<file path="config.mk">
export PLATFORM = ihp-sg13g2
export DESIGN_NAME = musa_pc_unit
export DESIGN_NICKNAME = d
export VERILOG_FILES = /design/src/rtl/musa_pc_pkg.sv /design/src/rtl/musa_ras.sv /design/src/rtl/musa_pc_unit.sv
export SDC_FILE = /design/constraint.sdc
export NUM_CORES = 1
export LEC_CHECK = 0
export ABC_AREA = 1
export BUFFER_PORTS_ARGS = -buffer_cell sg13g2_buf_4
export CAP_MARGIN = 20
export CORE_UTILIZATION = 59
export CTS_CLUSTER_DIAMETER = 150
export DETAILED_ROUTE_END_ITERATION = 12
export GPL_ROUTABILITY_DRIVEN = 0
export PLACE_DENSITY = 0.91
export REMOVE_ABC_BUFFERS = 1
export SKIP_CTS_REPAIR_TIMING = 1
export SYNTH_ARGS = -nofsm -noshare
export SYNTH_HDL_FRONTEND = slang
export SYNTH_HIERARCHICAL = 1
export SYNTH_SLANG_ARGS = --single-unit
export TNS_END_PERCENT = 1
</file>
<file path="constraint.sdc">
create_clock -name clk -period 3 [get_ports clk]
set_input_delay 0.45 -clock clk [delete_from_list [all_inputs] [get_ports clk]]
set_output_delay 0.45 -clock clk [all_outputs]
set_load 0.01 [all_outputs]
</file>
<file path="src/rtl/musa_pc_pkg.sv">
// Shared definitions for the MUSA program-counter unit: opcode encodings
// and the default address width.
package musa_pc_pkg;

   localparam int MUSA_ADDR_W = 18;

   // Next-PC operation selected by the control unit; code 7 is undefined
   // and behaves like OP_HOLD.
   typedef enum logic [2:0] {
      OP_NEXT = 3'd0,
      OP_JMP  = 3'd1,
      OP_JR   = 3'd2,
      OP_BRFL = 3'd3,
      OP_CALL = 3'd4,
      OP_RET  = 3'd5,
      OP_HOLD = 3'd6
   } pc_op_t;

endpackage

</file>
<file path="src/rtl/musa_ras.sv">
// Return-address stack: LIFO register array indexed by the depth register.
// Push while full and pop while empty are ignored here; the caller reports
// them as errors.
module musa_ras
   import musa_pc_pkg::*;
#(
   parameter int ADDR_W      = MUSA_ADDR_W,
   parameter int STACK_DEPTH = 8,
   parameter int DEPTH_W     = $clog2(STACK_DEPTH + 1)
) (
   input  logic               clk,
   input  logic               rst_n,
   input  logic               push,
   input  logic               pop,
   input  logic [ADDR_W-1:0]  push_data,
   output logic [ADDR_W-1:0]  top,
   output logic [DEPTH_W-1:0] depth,
   output logic               full,
   output logic               empty
);

   localparam int IDX_W = $clog2(STACK_DEPTH);
   localparam logic [DEPTH_W-1:0] FULL_DEPTH = DEPTH_W'(STACK_DEPTH);

   logic [ADDR_W-1:0]  mem [STACK_DEPTH];
   logic [DEPTH_W-1:0] depth_q;
   logic [IDX_W-1:0]   wr_idx;
   logic [IDX_W-1:0]   rd_idx;
   logic               do_push;
   logic               do_pop;

   assign full    = (depth_q == FULL_DEPTH);
   assign empty   = (depth_q == '0);
   assign depth   = depth_q;
   assign do_push = push & ~full;
   assign do_pop  = pop & ~empty;

   // Next free slot is mem[depth]; the top entry sits one below it.
   assign wr_idx = IDX_W'(depth_q);
   assign rd_idx = IDX_W'(depth_q - DEPTH_W'(1));
   assign top    = empty ? '0 : mem[rd_idx];

   // Depth counter; reset empties the stack without touching the array.
   always_ff @(posedge clk or negedge rst_n) begin
      if (!rst_n)
         depth_q <= '0;
      else if (do_push)
         depth_q <= depth_q + DEPTH_W'(1);
      else if (do_pop)
         depth_q <= depth_q - DEPTH_W'(1);
   end

   // Entry storage; contents are don't-care until written, so no reset.
   always_ff @(posedge clk) begin
      if (do_push)
         mem[wr_idx] <= push_data;
   end

endmodule

</file>
<file path="src/rtl/musa_pc_unit.sv">
// MUSA program-counter unit: PC register, next-PC selection, return stack
// and sticky stack-error flag.
// Build option: MUSA_PC_TRAP_EN -- when defined, a CALL overflow or RET
// underflow redirects the PC to TRAP_VEC; otherwise the PC holds.
module musa_pc_unit
   import musa_pc_pkg::*;
#(
   parameter int                ADDR_W      = MUSA_ADDR_W,
   parameter int                STACK_DEPTH = 8,
   parameter logic [ADDR_W-1:0] RESET_PC    = '0,
   parameter logic [ADDR_W-1:0] TRAP_VEC    = ADDR_W'('h00010)
) (
   input  logic                               clk,
   input  logic                               rst_n,
   input  logic                               stall,
   input  logic [2:0]                         pc_op,
   input  logic [ADDR_W-1:0]                  target_imm,
   input  logic [ADDR_W-1:0]                  target_reg,
   input  logic                               flag,
   input  logic                               clr_err,
   output logic [ADDR_W-1:0]                  pc,
   output logic                               stack_full,
   output logic                               stack_empty,
   output logic [$clog2(STACK_DEPTH+1)-1:0]   stack_depth,
   output logic                               stack_err
);

   localparam int DEPTH_W = $clog2(STACK_DEPTH + 1);

`ifdef MUSA_PC_TRAP_EN
   localparam bit TRAP_EN = 1'b1;
`else
   localparam bit TRAP_EN = 1'b0;
`endif

   pc_op_t            op;
   logic [ADDR_W-1:0] pc_q;
   logic [ADDR_W-1:0] pc_inc;
   logic [ADDR_W-1:0] pc_nxt;
   logic [ADDR_W-1:0] err_pc;
   logic [ADDR_W-1:0] ras_top;
   logic              ras_push;
   logic              ras_pop;
   logic              ras_full;
   logic              ras_empty;
   logic              err_set;
   logic              err_q;

   assign op     = pc_op_t'(pc_op);
   assign pc_inc = pc_q + ADDR_W'(1);
   // Where the PC goes on a stack error: trap vector or stay put.
   assign err_pc = TRAP_EN ? TRAP_VEC : pc_q;

   // Stall suppresses stack traffic; the stack itself drops illegal ops.
   assign ras_push = ~stall & (op == OP_CALL);
   assign ras_pop  = ~stall & (op == OP_RET);

   musa_ras #(
      .ADDR_W      (ADDR_W),
      .STACK_DEPTH (STACK_DEPTH),
      .DEPTH_W     (DEPTH_W)
   ) u_ras (
      .clk       (clk),
      .rst_n     (rst_n),
      .push      (ras_push),
      .pop       (ras_pop),
      .push_data (pc_inc),
      .top       (ras_top),
      .depth     (stack_depth),
      .full      (ras_full),
      .empty     (ras_empty)
   );

   // Next-PC selection and stack-error detection from the current opcode.
   always_comb begin
      pc_nxt  = pc_q;
      err_set = 1'b0;
      case (op)
         OP_NEXT: pc_nxt = pc_inc;
         OP_JMP:  pc_nxt = target_imm;
         OP_JR:   pc_nxt = target_reg;
         OP_BRFL: pc_nxt = flag ? target_imm : pc_inc;
         OP_CALL: begin
            if (ras_full) begin
               err_set = 1'b1;
               pc_nxt  = err_pc;
            end else begin
               pc_nxt  = target_imm;
            end
         end
         OP_RET: begin
            if (ras_empty) begin
               err_set = 1'b1;
               pc_nxt  = err_pc;
            end else begin
               pc_nxt  = ras_top;
            end
         end
         default: pc_nxt = pc_q;
      endcase
   end

   // PC register; stall freezes it.
   always_ff @(posedge clk or negedge rst_n) begin
      if (!rst_n)
         pc_q <= RESET_PC;
      else if (!stall)
         pc_q <= pc_nxt;
   end

   // Sticky error flag; a new error beats a simultaneous clear.
   always_ff @(posedge clk or negedge rst_n) begin
      if (!rst_n)
         err_q <= 1'b0;
      else if (!stall) begin
         if (err_set)
            err_q <= 1'b1;
         else if (clr_err)
            err_q <= 1'b0;
      end
   end

   assign pc          = pc_q;
   assign stack_err   = err_q;
   assign stack_full  = ras_full;
   assign stack_empty = ras_empty;

endmodule

</file>
==> results of run 1 <==
-- per-layer routing --
layer   vias to the layer above  share of wire [%]  track usage (%)
Metal5                        -               0.30                0
Metal4                       13                 10             1.49
Metal3                      549                 41             18.6
Metal2                     3717                 49             33.5
Metal1                     4005                  -                -
-- report_power, final --
group | switching [mW] | total (mW) | internal, mW
clock network | 0.744 | 2.33 | 1.59
logic | 1.51 | 2.41 | 0.901
registers | 0.362 | 4.58 | 4.21
-- final timing paths --
| kind | startpoint | cells after the start | end |
|---|---|---|---|
| min | stall | 2 | stack_err |
| max | pc[0] | 11 | u_ras/mem[7][17] |
| min reg2reg | u_ras/mem[0][7] | 2 | u_ras/mem[0][7] |
| min in group asynchronous | rst_n | 1 | pc[15] |
| max in group asynchronous | rst_n | 3 | u_ras/depth[0] |
| max reg2reg | pc[0] | 11 | u_ras/mem[7][17] |
-- layout make-up --
class	instances	area share, %
flip-flops and latches	167	42.5
multi-input cells	745	32.9
repair buffers	156	8.51
clock buffers	49	7.82
tie cells	144	5.43
inverters	74	2.57
clock inverters	7	0.198
-- logic make-up after synthesis --
logic type	synth area share [%]
xor+xnor	1.28
compound gates	13.7
buf+inv	8.38
simple gates	25.0
other cells	0.0458
flops	51.6
-- metrics by stage --
step | util [%] | instance area (um2) | std cells
after floorplan | - | 16100 | 1130
after global placement | 68.3 | 17700 | 1286
after detailed placement | 68.3 | 17700 | 1286
after CTS | 74.3 | 19200 | 1342
after global routing | 74.3 | 19200 | 1342
final | 74.3 | 19200 | 1342
-- critical path: stages, from the launching register on --
cell and delay [ps]:
dfrbpq_1 260, nand3_1 200, nor3_2 230, nand4_1 320
nor3_2 230, nand4_1 300, nor3_2 310, nand3_1 250
nand2_1 90, nand2_2 110, inv_1 130, a21oi_1 90
-- sequential cells by signal (all words and copies together), names as in the netlist --
signal / cells
u_ras/mem: 144
pc: 18
stack_err: 1
u_ras/depth: 4
-- cell usage in the layout, fill, tap and decap left out, drive strengths merged --
master / instances
a21o: 5
a21oi: 66
a221oi: 3
a22oi: 69
and2: 1
and3: 4
buf: 205
dfrbpq: 167
inv: 81
nand2: 336
nand2b: 6
nand3: 36
nand3b: 1
nand4: 6
nor2: 74
nor2b: 39
nor3: 7
o21ai: 78
tiehi: 144
xnor2: 13
xor2: 1
==> impl_metrics.toml, run 1 <==
[logic_synthesis]
synth_top_area_cell = "dfrbpq_1"
yosys.cell_count.top_type = "nand2_1"
synth_seq_cells = 167
synth_common_cells = "nand2_1, dfrbpq_1, o21ai_1"
synth_top_flop_cell = "dfrbpq_1"
ys_warn_count = 4
syn_area_um2 = 15900
synth_seq_area_share_pct = 51.6
synthCells = 1048
yosysTopAreaCellShare_pct = 51.6
ys_types = 31
synth_area_leaders = "dfrbpq_1, nand2_1, a22oi_1"
avgSynthCellArea_um2 = 15.1

[clocking]
clk_pin_slew_ps = 30
root_buffer = "buf_8"
clk_latency_ps = 380
cts_sinks = 167
cts_tree = "done"
numCtsBuffers = 49
ctsLongestPathBuffers = 3
ctsHtreeMaxLevel = 5

[finish]
register_area_um2 = 8180
drive_gt1_share_pct = 10.4
nets = 1381
multi_input_comb_area_um2 = 6340
fill_cells = 1119
diodes = 0
syn2layout_area_growth_pct = 21.4

[timing]
holdWs_ps = 249
hold_viol_final = 0
setup-tns-final_ps = 0
relSlewSlack_pct = 79.3
drv_slew = 0
drv_fanout = 1
skew_ps = 7.04
finalCritPeriodShare_pct = 88.4
setup_viol = 0
worst_slack_ps = 348
max_freq_mhz = 377
rsz0062_at_grt = "no"
min_period_ps = 2650
tightest_slew_ps = 519

[routing]
wirelength_um = 37900
vias = 8284
drc_errors = 0
drtIter0Drc = 734
dr_wl_metal4_um = 3880
via_per_inst = 6.17
wl_metal2_um = 18400
dr.pass1.iters = 5
dr_wl_metal3_um = 15500
postRouteAntennaNets = 0
wire_per_inst_um = 28.2

[worst_setup_path]
cp_max_fo = 6
path_class = "reg -> reg"
crit_path_end_kind = "flop"
critPathLaunchType = "flop"
rrSetupSlack_ps = 350
required_ps = 3250
critPathArrivalTime_ps = 2900

[floorplanning]
design.die.area_um2 = 39600
dieHeight_um = 199
ioPinCount = 69
dieWidth_um = 199
tapCellCount = 0
fp-row-count = 42
start_util_pct = 61.2
core_um2 = 25900

[placed_design]
dpl.hpwl_um = 27700
portBuffers = 68
dpl_worst_slack_ps = 596

[pwr]
power_density_nw_per_um2 = 484
p_leak_nw = 551
ir_worst_vdd_uv = 14400
p_total_mw = 9.32

[worst_hold_path]
min_path_type = "in -> reg"

[global_route]
grt_pass1_vias = 8152
grt_overflow = 0
grt_pass1_wl_um = 58400
grt_use_total_pct = 13.0
grt_max_degree = 17
antenna_found_initial = 0

[status]
violations = "max-fanout violations"
status = "finished with violations"

[flow_run]
maxCapViolCount = 0
No activity file was read; power rests on OpenSTA's default activity.
==> inputs of run 2 (changes only) <==
Settings changed: CELL_PAD_IN_SITES_DETAIL_PLACEMENT set to 1, CELL_PAD_IN_SITES_GLOBAL_PLACEMENT set to 1, CORE_UTILIZATION 59 to 51, GPL_TIMING_DRIVEN set to 0, PLACE_DENSITY 0.91 to 0.95, SKIP_CTS_REPAIR_TIMING 1 to unset.
==> impl_metrics.toml, run 2 (synthesis results as in run 1) <==
[worst_hold_path]
worstHoldStart = "stall"
min_path_type = "in -> reg"

[finish]
nets = 1397
drive_gt1_share_pct = 11.0
largest-register = "u_ras/mem"
diodes = 0
fill_cells = 2089
syn2layout_area_growth_pct = 22.4
post-route-cell-area_um2 = 19400
final_core_util_pct = 63.5
layout_commonest_cell = "nand2_1"
layout_common_cells = "nand2_1, dfrbpq_1, tiehi, buf_1, o21ai_1"
largest_reg_flops = 144
final_cells = 1358

[worst_setup_path]
reg2reg_depth = 16
critPathLaunchType = "flop"
required_ps = 3230
cpMostUsedCell = "buf_2"
path_cells = "buf_1, buf_2, buf_2, nor2_2, buf_2, nand3_1, inv_1, a22oi_1, nand3b_1, buf_1, buf_2, inv_2, buf_2, nand2_1, a21oi_1, a22oi_1"
critPathArrivalTime_ps = 3120
path_class = "reg -> reg"
critPathCapture = "pc[11]"
crit_path_end_kind = "flop"
timing.rr.start = "u_ras/depth[1]"
reg2reg_to = "pc[11]"
cp_max_fo = 8
rrSetupSlack_ps = 120
slowest_delay_ps = 240
crit_slowest_cell = "nand3_1"
startpoint = "u_ras/depth[1]"

[placed_design]
dpl.cell_count = 1299
dpl.hpwl_um = 34400
portBuffers = 68
dpl_cell_area_um2 = 17800
dpl_worst_slack_ps = -435

[flow_run]
maxCapViolCount = 0

[routing]
postRouteAntennaNets = 0
dr.pass1.iters = 5
wirelength_um = 52800
wire_per_inst_um = 38.9
vias = 9415
drc_errors = 0
drtIter0Drc = 1046
via_per_inst = 6.93

[timing]
worst_slack_ps = 116
drv_slew = 0
setup_viol = 0
skew_ps = 9.57
finalCritPeriodShare_pct = 96.1
hold_viol_final = 0
holdWs_ps = 259
relSlewSlack_pct = 82.6
drv_fanout = 1
max_freq_mhz = 347
min_period_ps = 2880
rsz0062_at_grt = "no"
tightest_slew_ps = 435

[floorplanning]
fp-row-count = 46
dieHeight_um = 211
start_util_pct = 51.9
core_um2 = 30500
design.die.area_um2 = 44700
ioPinCount = 69
tapCellCount = 0
dieWidth_um = 211

[global_route]
grt_pass1_vias = 9141
grt_use_total_pct = 15.7
grt_overflow = 0
grt_max_degree = 17
antenna_found_initial = 0
grt_pass1_wl_um = 76800

[clocking]
root_buffer = "buf_8"
cts_tree = "done"
cts_sinks = 167
clk_latency_ps = 380
ctsLongestPathBuffers = 3
ctsHtreeMaxLevel = 5
cts_hold_buf = 0
numCtsBuffers = 49
clk_pin_slew_ps = 30

[pwr]
power_density_nw_per_um2 = 503
p_leak_nw = 649
ir_worst_vdd_uv = 10700

[status]
status = "finished with violations"
violations = "max-fanout violations"
==> run 2: repair_timing <==
action,4_1_cts,5_1_grt
gates resized for setup,9,5
setup buffers,2,2
setup endpoints to repair,32,26
pin swaps,2,2
==> run 2: where the power goes <==
part	internal (mW)	switching, mW	total [mW]
Combinational	0.937	1.82	2.76
Clock	1.59	0.825	2.42
Sequential	4.21	0.369	4.58
==> run 2: worst min-delay path by stage <==
stage / end / slack, ps / cells after the start
6_report: stack_err / 260 / 2
5_1_grt: stack_err / 230 / 2
3_3_place_gp: u_ras/mem[1][9] / 280 / 2
4_1_cts: stack_err / 230 / 2
3_5_place_dp: u_ras/mem[6][12] / 280 / 2
2_1_floorplan: u_ras/mem[6][16] / 260 / 2
==> run 2: metrics by stage <==
step / setup TNS [ps] / power, mW
floorplan: 0 / 5.93
global placement: -104200 / 6.71
detailed placement: -5440 / 7.04
CTS: 0 / 9.62
global route: 0 / 10.1
finish: 0 / 9.75
==> run 2: layout make-up <==
type                            count  area, um2  area share [%]
Sequential cell                   167       8180            42.2
Multi-Input combinational cell    745       6340            32.7
Timing Repair Buffer              172       1800            9.26
Clock buffer                       49       1500            7.75
Tie cell                          144       1050            5.39
Inverter                           74        497            2.56
Clock inverter                      7       38.1           0.196
==> run 2: worst max-delay path, delay by kind of cell, from the launching register on <==
family	cells	cell delay (ps)
flip-flops	1	160
AO/OA/AOI/OAI	3	350
AND/OR/NAND/NOR	4	550
buffers and inverters	9	1670
==> run 2: metal layers <==
| layer | up-vias | track usage, % | wire, um |
|---|---|---|---|
| Metal3 | 771 | 21.3 | 20300 |
| Metal1 | 4048 | - | - |
| Metal2 | 4582 | 40.5 | 25400 |
| Metal4 | 14 | 3.72 | 7110 |
| Metal5 | - | 0 | 44 |
==> inputs of run 3 (changes only) <==
Settings changed: RECOVER_POWER set to 25.
==> impl_metrics.toml, run 3 (synthesis results as in run 1) <==
[routing]
dr_wl_metal4_um = 7260
dr.pass1.iters = 5
drc_errors = 0
postRouteAntennaNets = 0
vias = 9455
dr_wl_metal3_um = 20100
wire_per_inst_um = 39.0
wl_metal2_um = 25300
drtIter0Drc = 1124
wirelength_um = 52900
via_per_inst = 6.96

[finish]
nets = 1397
syn2layout_area_growth_pct = 22.0
final_cells = 1358
drive_gt1_share_pct = 9.28
final_core_util_pct = 63.3
diodes = 0
layout_common_cells = "nand2_1, dfrbpq_1, tiehi, buf_1, o21ai_1"
largest_reg_flops = 144
layout_commonest_cell = "nand2_1"
largest-register = "u_ras/mem"
post-route-cell-area_um2 = 19300

[worst_setup_path]
required_ps = 3260
reg2reg_to = "pc[17]"
startpoint = "u_ras/depth[1]"
path_class = "reg -> reg"
cp_max_fo = 8
timing.rr.start = "u_ras/depth[1]"
reg2reg_depth = 19
critPathArrivalTime_ps = 3140
crit_path_end_kind = "flop"
critPathLaunchType = "flop"
rrSetupSlack_ps = 110

[clocking]
clk_pin_slew_ps = 30
cts_hold_buf = 0
cts_tree = "done"
clk_latency_ps = 380
root_buffer = "buf_8"
numCtsBuffers = 49
ctsLongestPathBuffers = 3
cts_sinks = 167
ctsHtreeMaxLevel = 5

[global_route]
grt_use_total_pct = 15.7
grt_overflow = 0
grt_util_metal2_pct = 40.5
grt_util_metal3_pct = 21.3
antenna_found_initial = 0
grt_pass1_vias = 9141
grt_pass1_wl_um = 76800
grt_max_degree = 17
top_usage_layer = "Metal2"
grtUsagemetal4_pct = 3.72

[timing]
drv_fanout = 1
rsz0062_at_grt = "no"
skew_ps = 9.72
drv_slew = 0
min_period_ps = 2890
finalCritPeriodShare_pct = 96.3
hold_viol_final = 0
relSlewSlack_pct = 82.7
max_freq_mhz = 346
setup_viol = 0
tightest_slew_ps = 434

[pwr]
power_frac_seq_pct = 47.1
p_switching_mw = 3.01
clockPowerShare_pct = 24.8
p_leak_nw = 648
ir_worst_vdd_uv = 10700
power_density_nw_per_um2 = 502
switching_share_pct = 31.0
internal_power_mw = 6.71
p_comb_share_pct = 28.1

[floorplanning]
core_um2 = 30500
ioPinCount = 69
dieWidth_um = 211
dieHeight_um = 211
fp-row-count = 46
start_util_pct = 51.9
tapCellCount = 0
design.die.area_um2 = 44700

[placed_design]
dpl.hpwl_um = 34400
dpl_cell_area_um2 = 17800
dpl.cell_count = 1299
portBuffers = 68

[worst_hold_path]
hold_depth = 2
min_path_type = "in -> reg"
worstHoldEndpoint = "stack_err"
worstHoldStart = "stall"

[status]
status = "finished with violations"
violations = "max-fanout violations"

[flow_run]
maxCapViolCount = 0
run 3: cell count changes in the layout (fill, tap and decap cells not counted), sizes merged:
cell	change
buf	-16
dlygate4sd2	+16
run 3: worst max path at each step:
stage | to | slack (ps) | cells past startpoint
after floorplan | u_ras/mem[5][10] | 550 | 8
after global placement | pc[5] | -1790 | 9
after detailed placement | pc[12] | -440 | 17
after CTS | pc[12] | 50 | 19
after global routing | pc[11] | 30 | 16
final | pc[17] | 110 | 19
run 3: what timing repair did:
action / in CTS / in global routing
pin swaps: 2 / 2
gates resized for setup: 9 / 5
setup buffers: 2 / 2
endpoints found under the setup margin: 32 / 26
run 3: cell type report:
type                            count  area, um2
Multi-Input combinational cell    745       6340
Clock inverter                      7       38.1
Clock buffer                       49       1500
Tie cell                          144       1050
Timing Repair Buffer              172       1740
Sequential cell                   167       8180
Inverter                           74        497
Fill cell                        2094      11200
run 3: routing by layer:
layer	vias up	part of all wire (%)
Metal1	4049	-
Metal2	4568	48
Metal3	816	38
Metal4	22	14
Metal5	-	0.42
run 3: power by group through the flow:
stage	clock, mW	sequential (mW)	combinational, mW
floorplan	0	4.51	1.42
global placement	0	4.63	2.08
detailed placement	0	4.55	2.49
CTS	2.40	4.56	2.66
global route	2.49	4.62	2.94
finish	2.41	4.58	2.73
run 3: worst max-delay path, cell delays in order, from the launching register on:
cell and delay, ps:
dfrbpq_1 160, buf_1 150, buf_2 180, buf_2 180, nor2_2 160, buf_2 220, nand2_2 180, inv_2 170
nor2_2 70, buf_1 220, buf_4 190, inv_2 60, buf_2 160, nand3_1 110, nand2_1 50, nor2b_1 40
a22oi_1 130, nand2_1 110, a21oi_1 130, a21oi_2 80
run 3: stage by stage:
stage	TNS, ps	worst slack, ps	power, mW	hold slack [ps]
after floorplan	0	555	5.93	264
after global placement	-104200	-1790	6.71	275
after detailed placement	-5440	-435	7.04	279
after CTS	0	46.1	9.62	230
after global routing	0	26.8	10.1	231
final	0	112	9.72	258
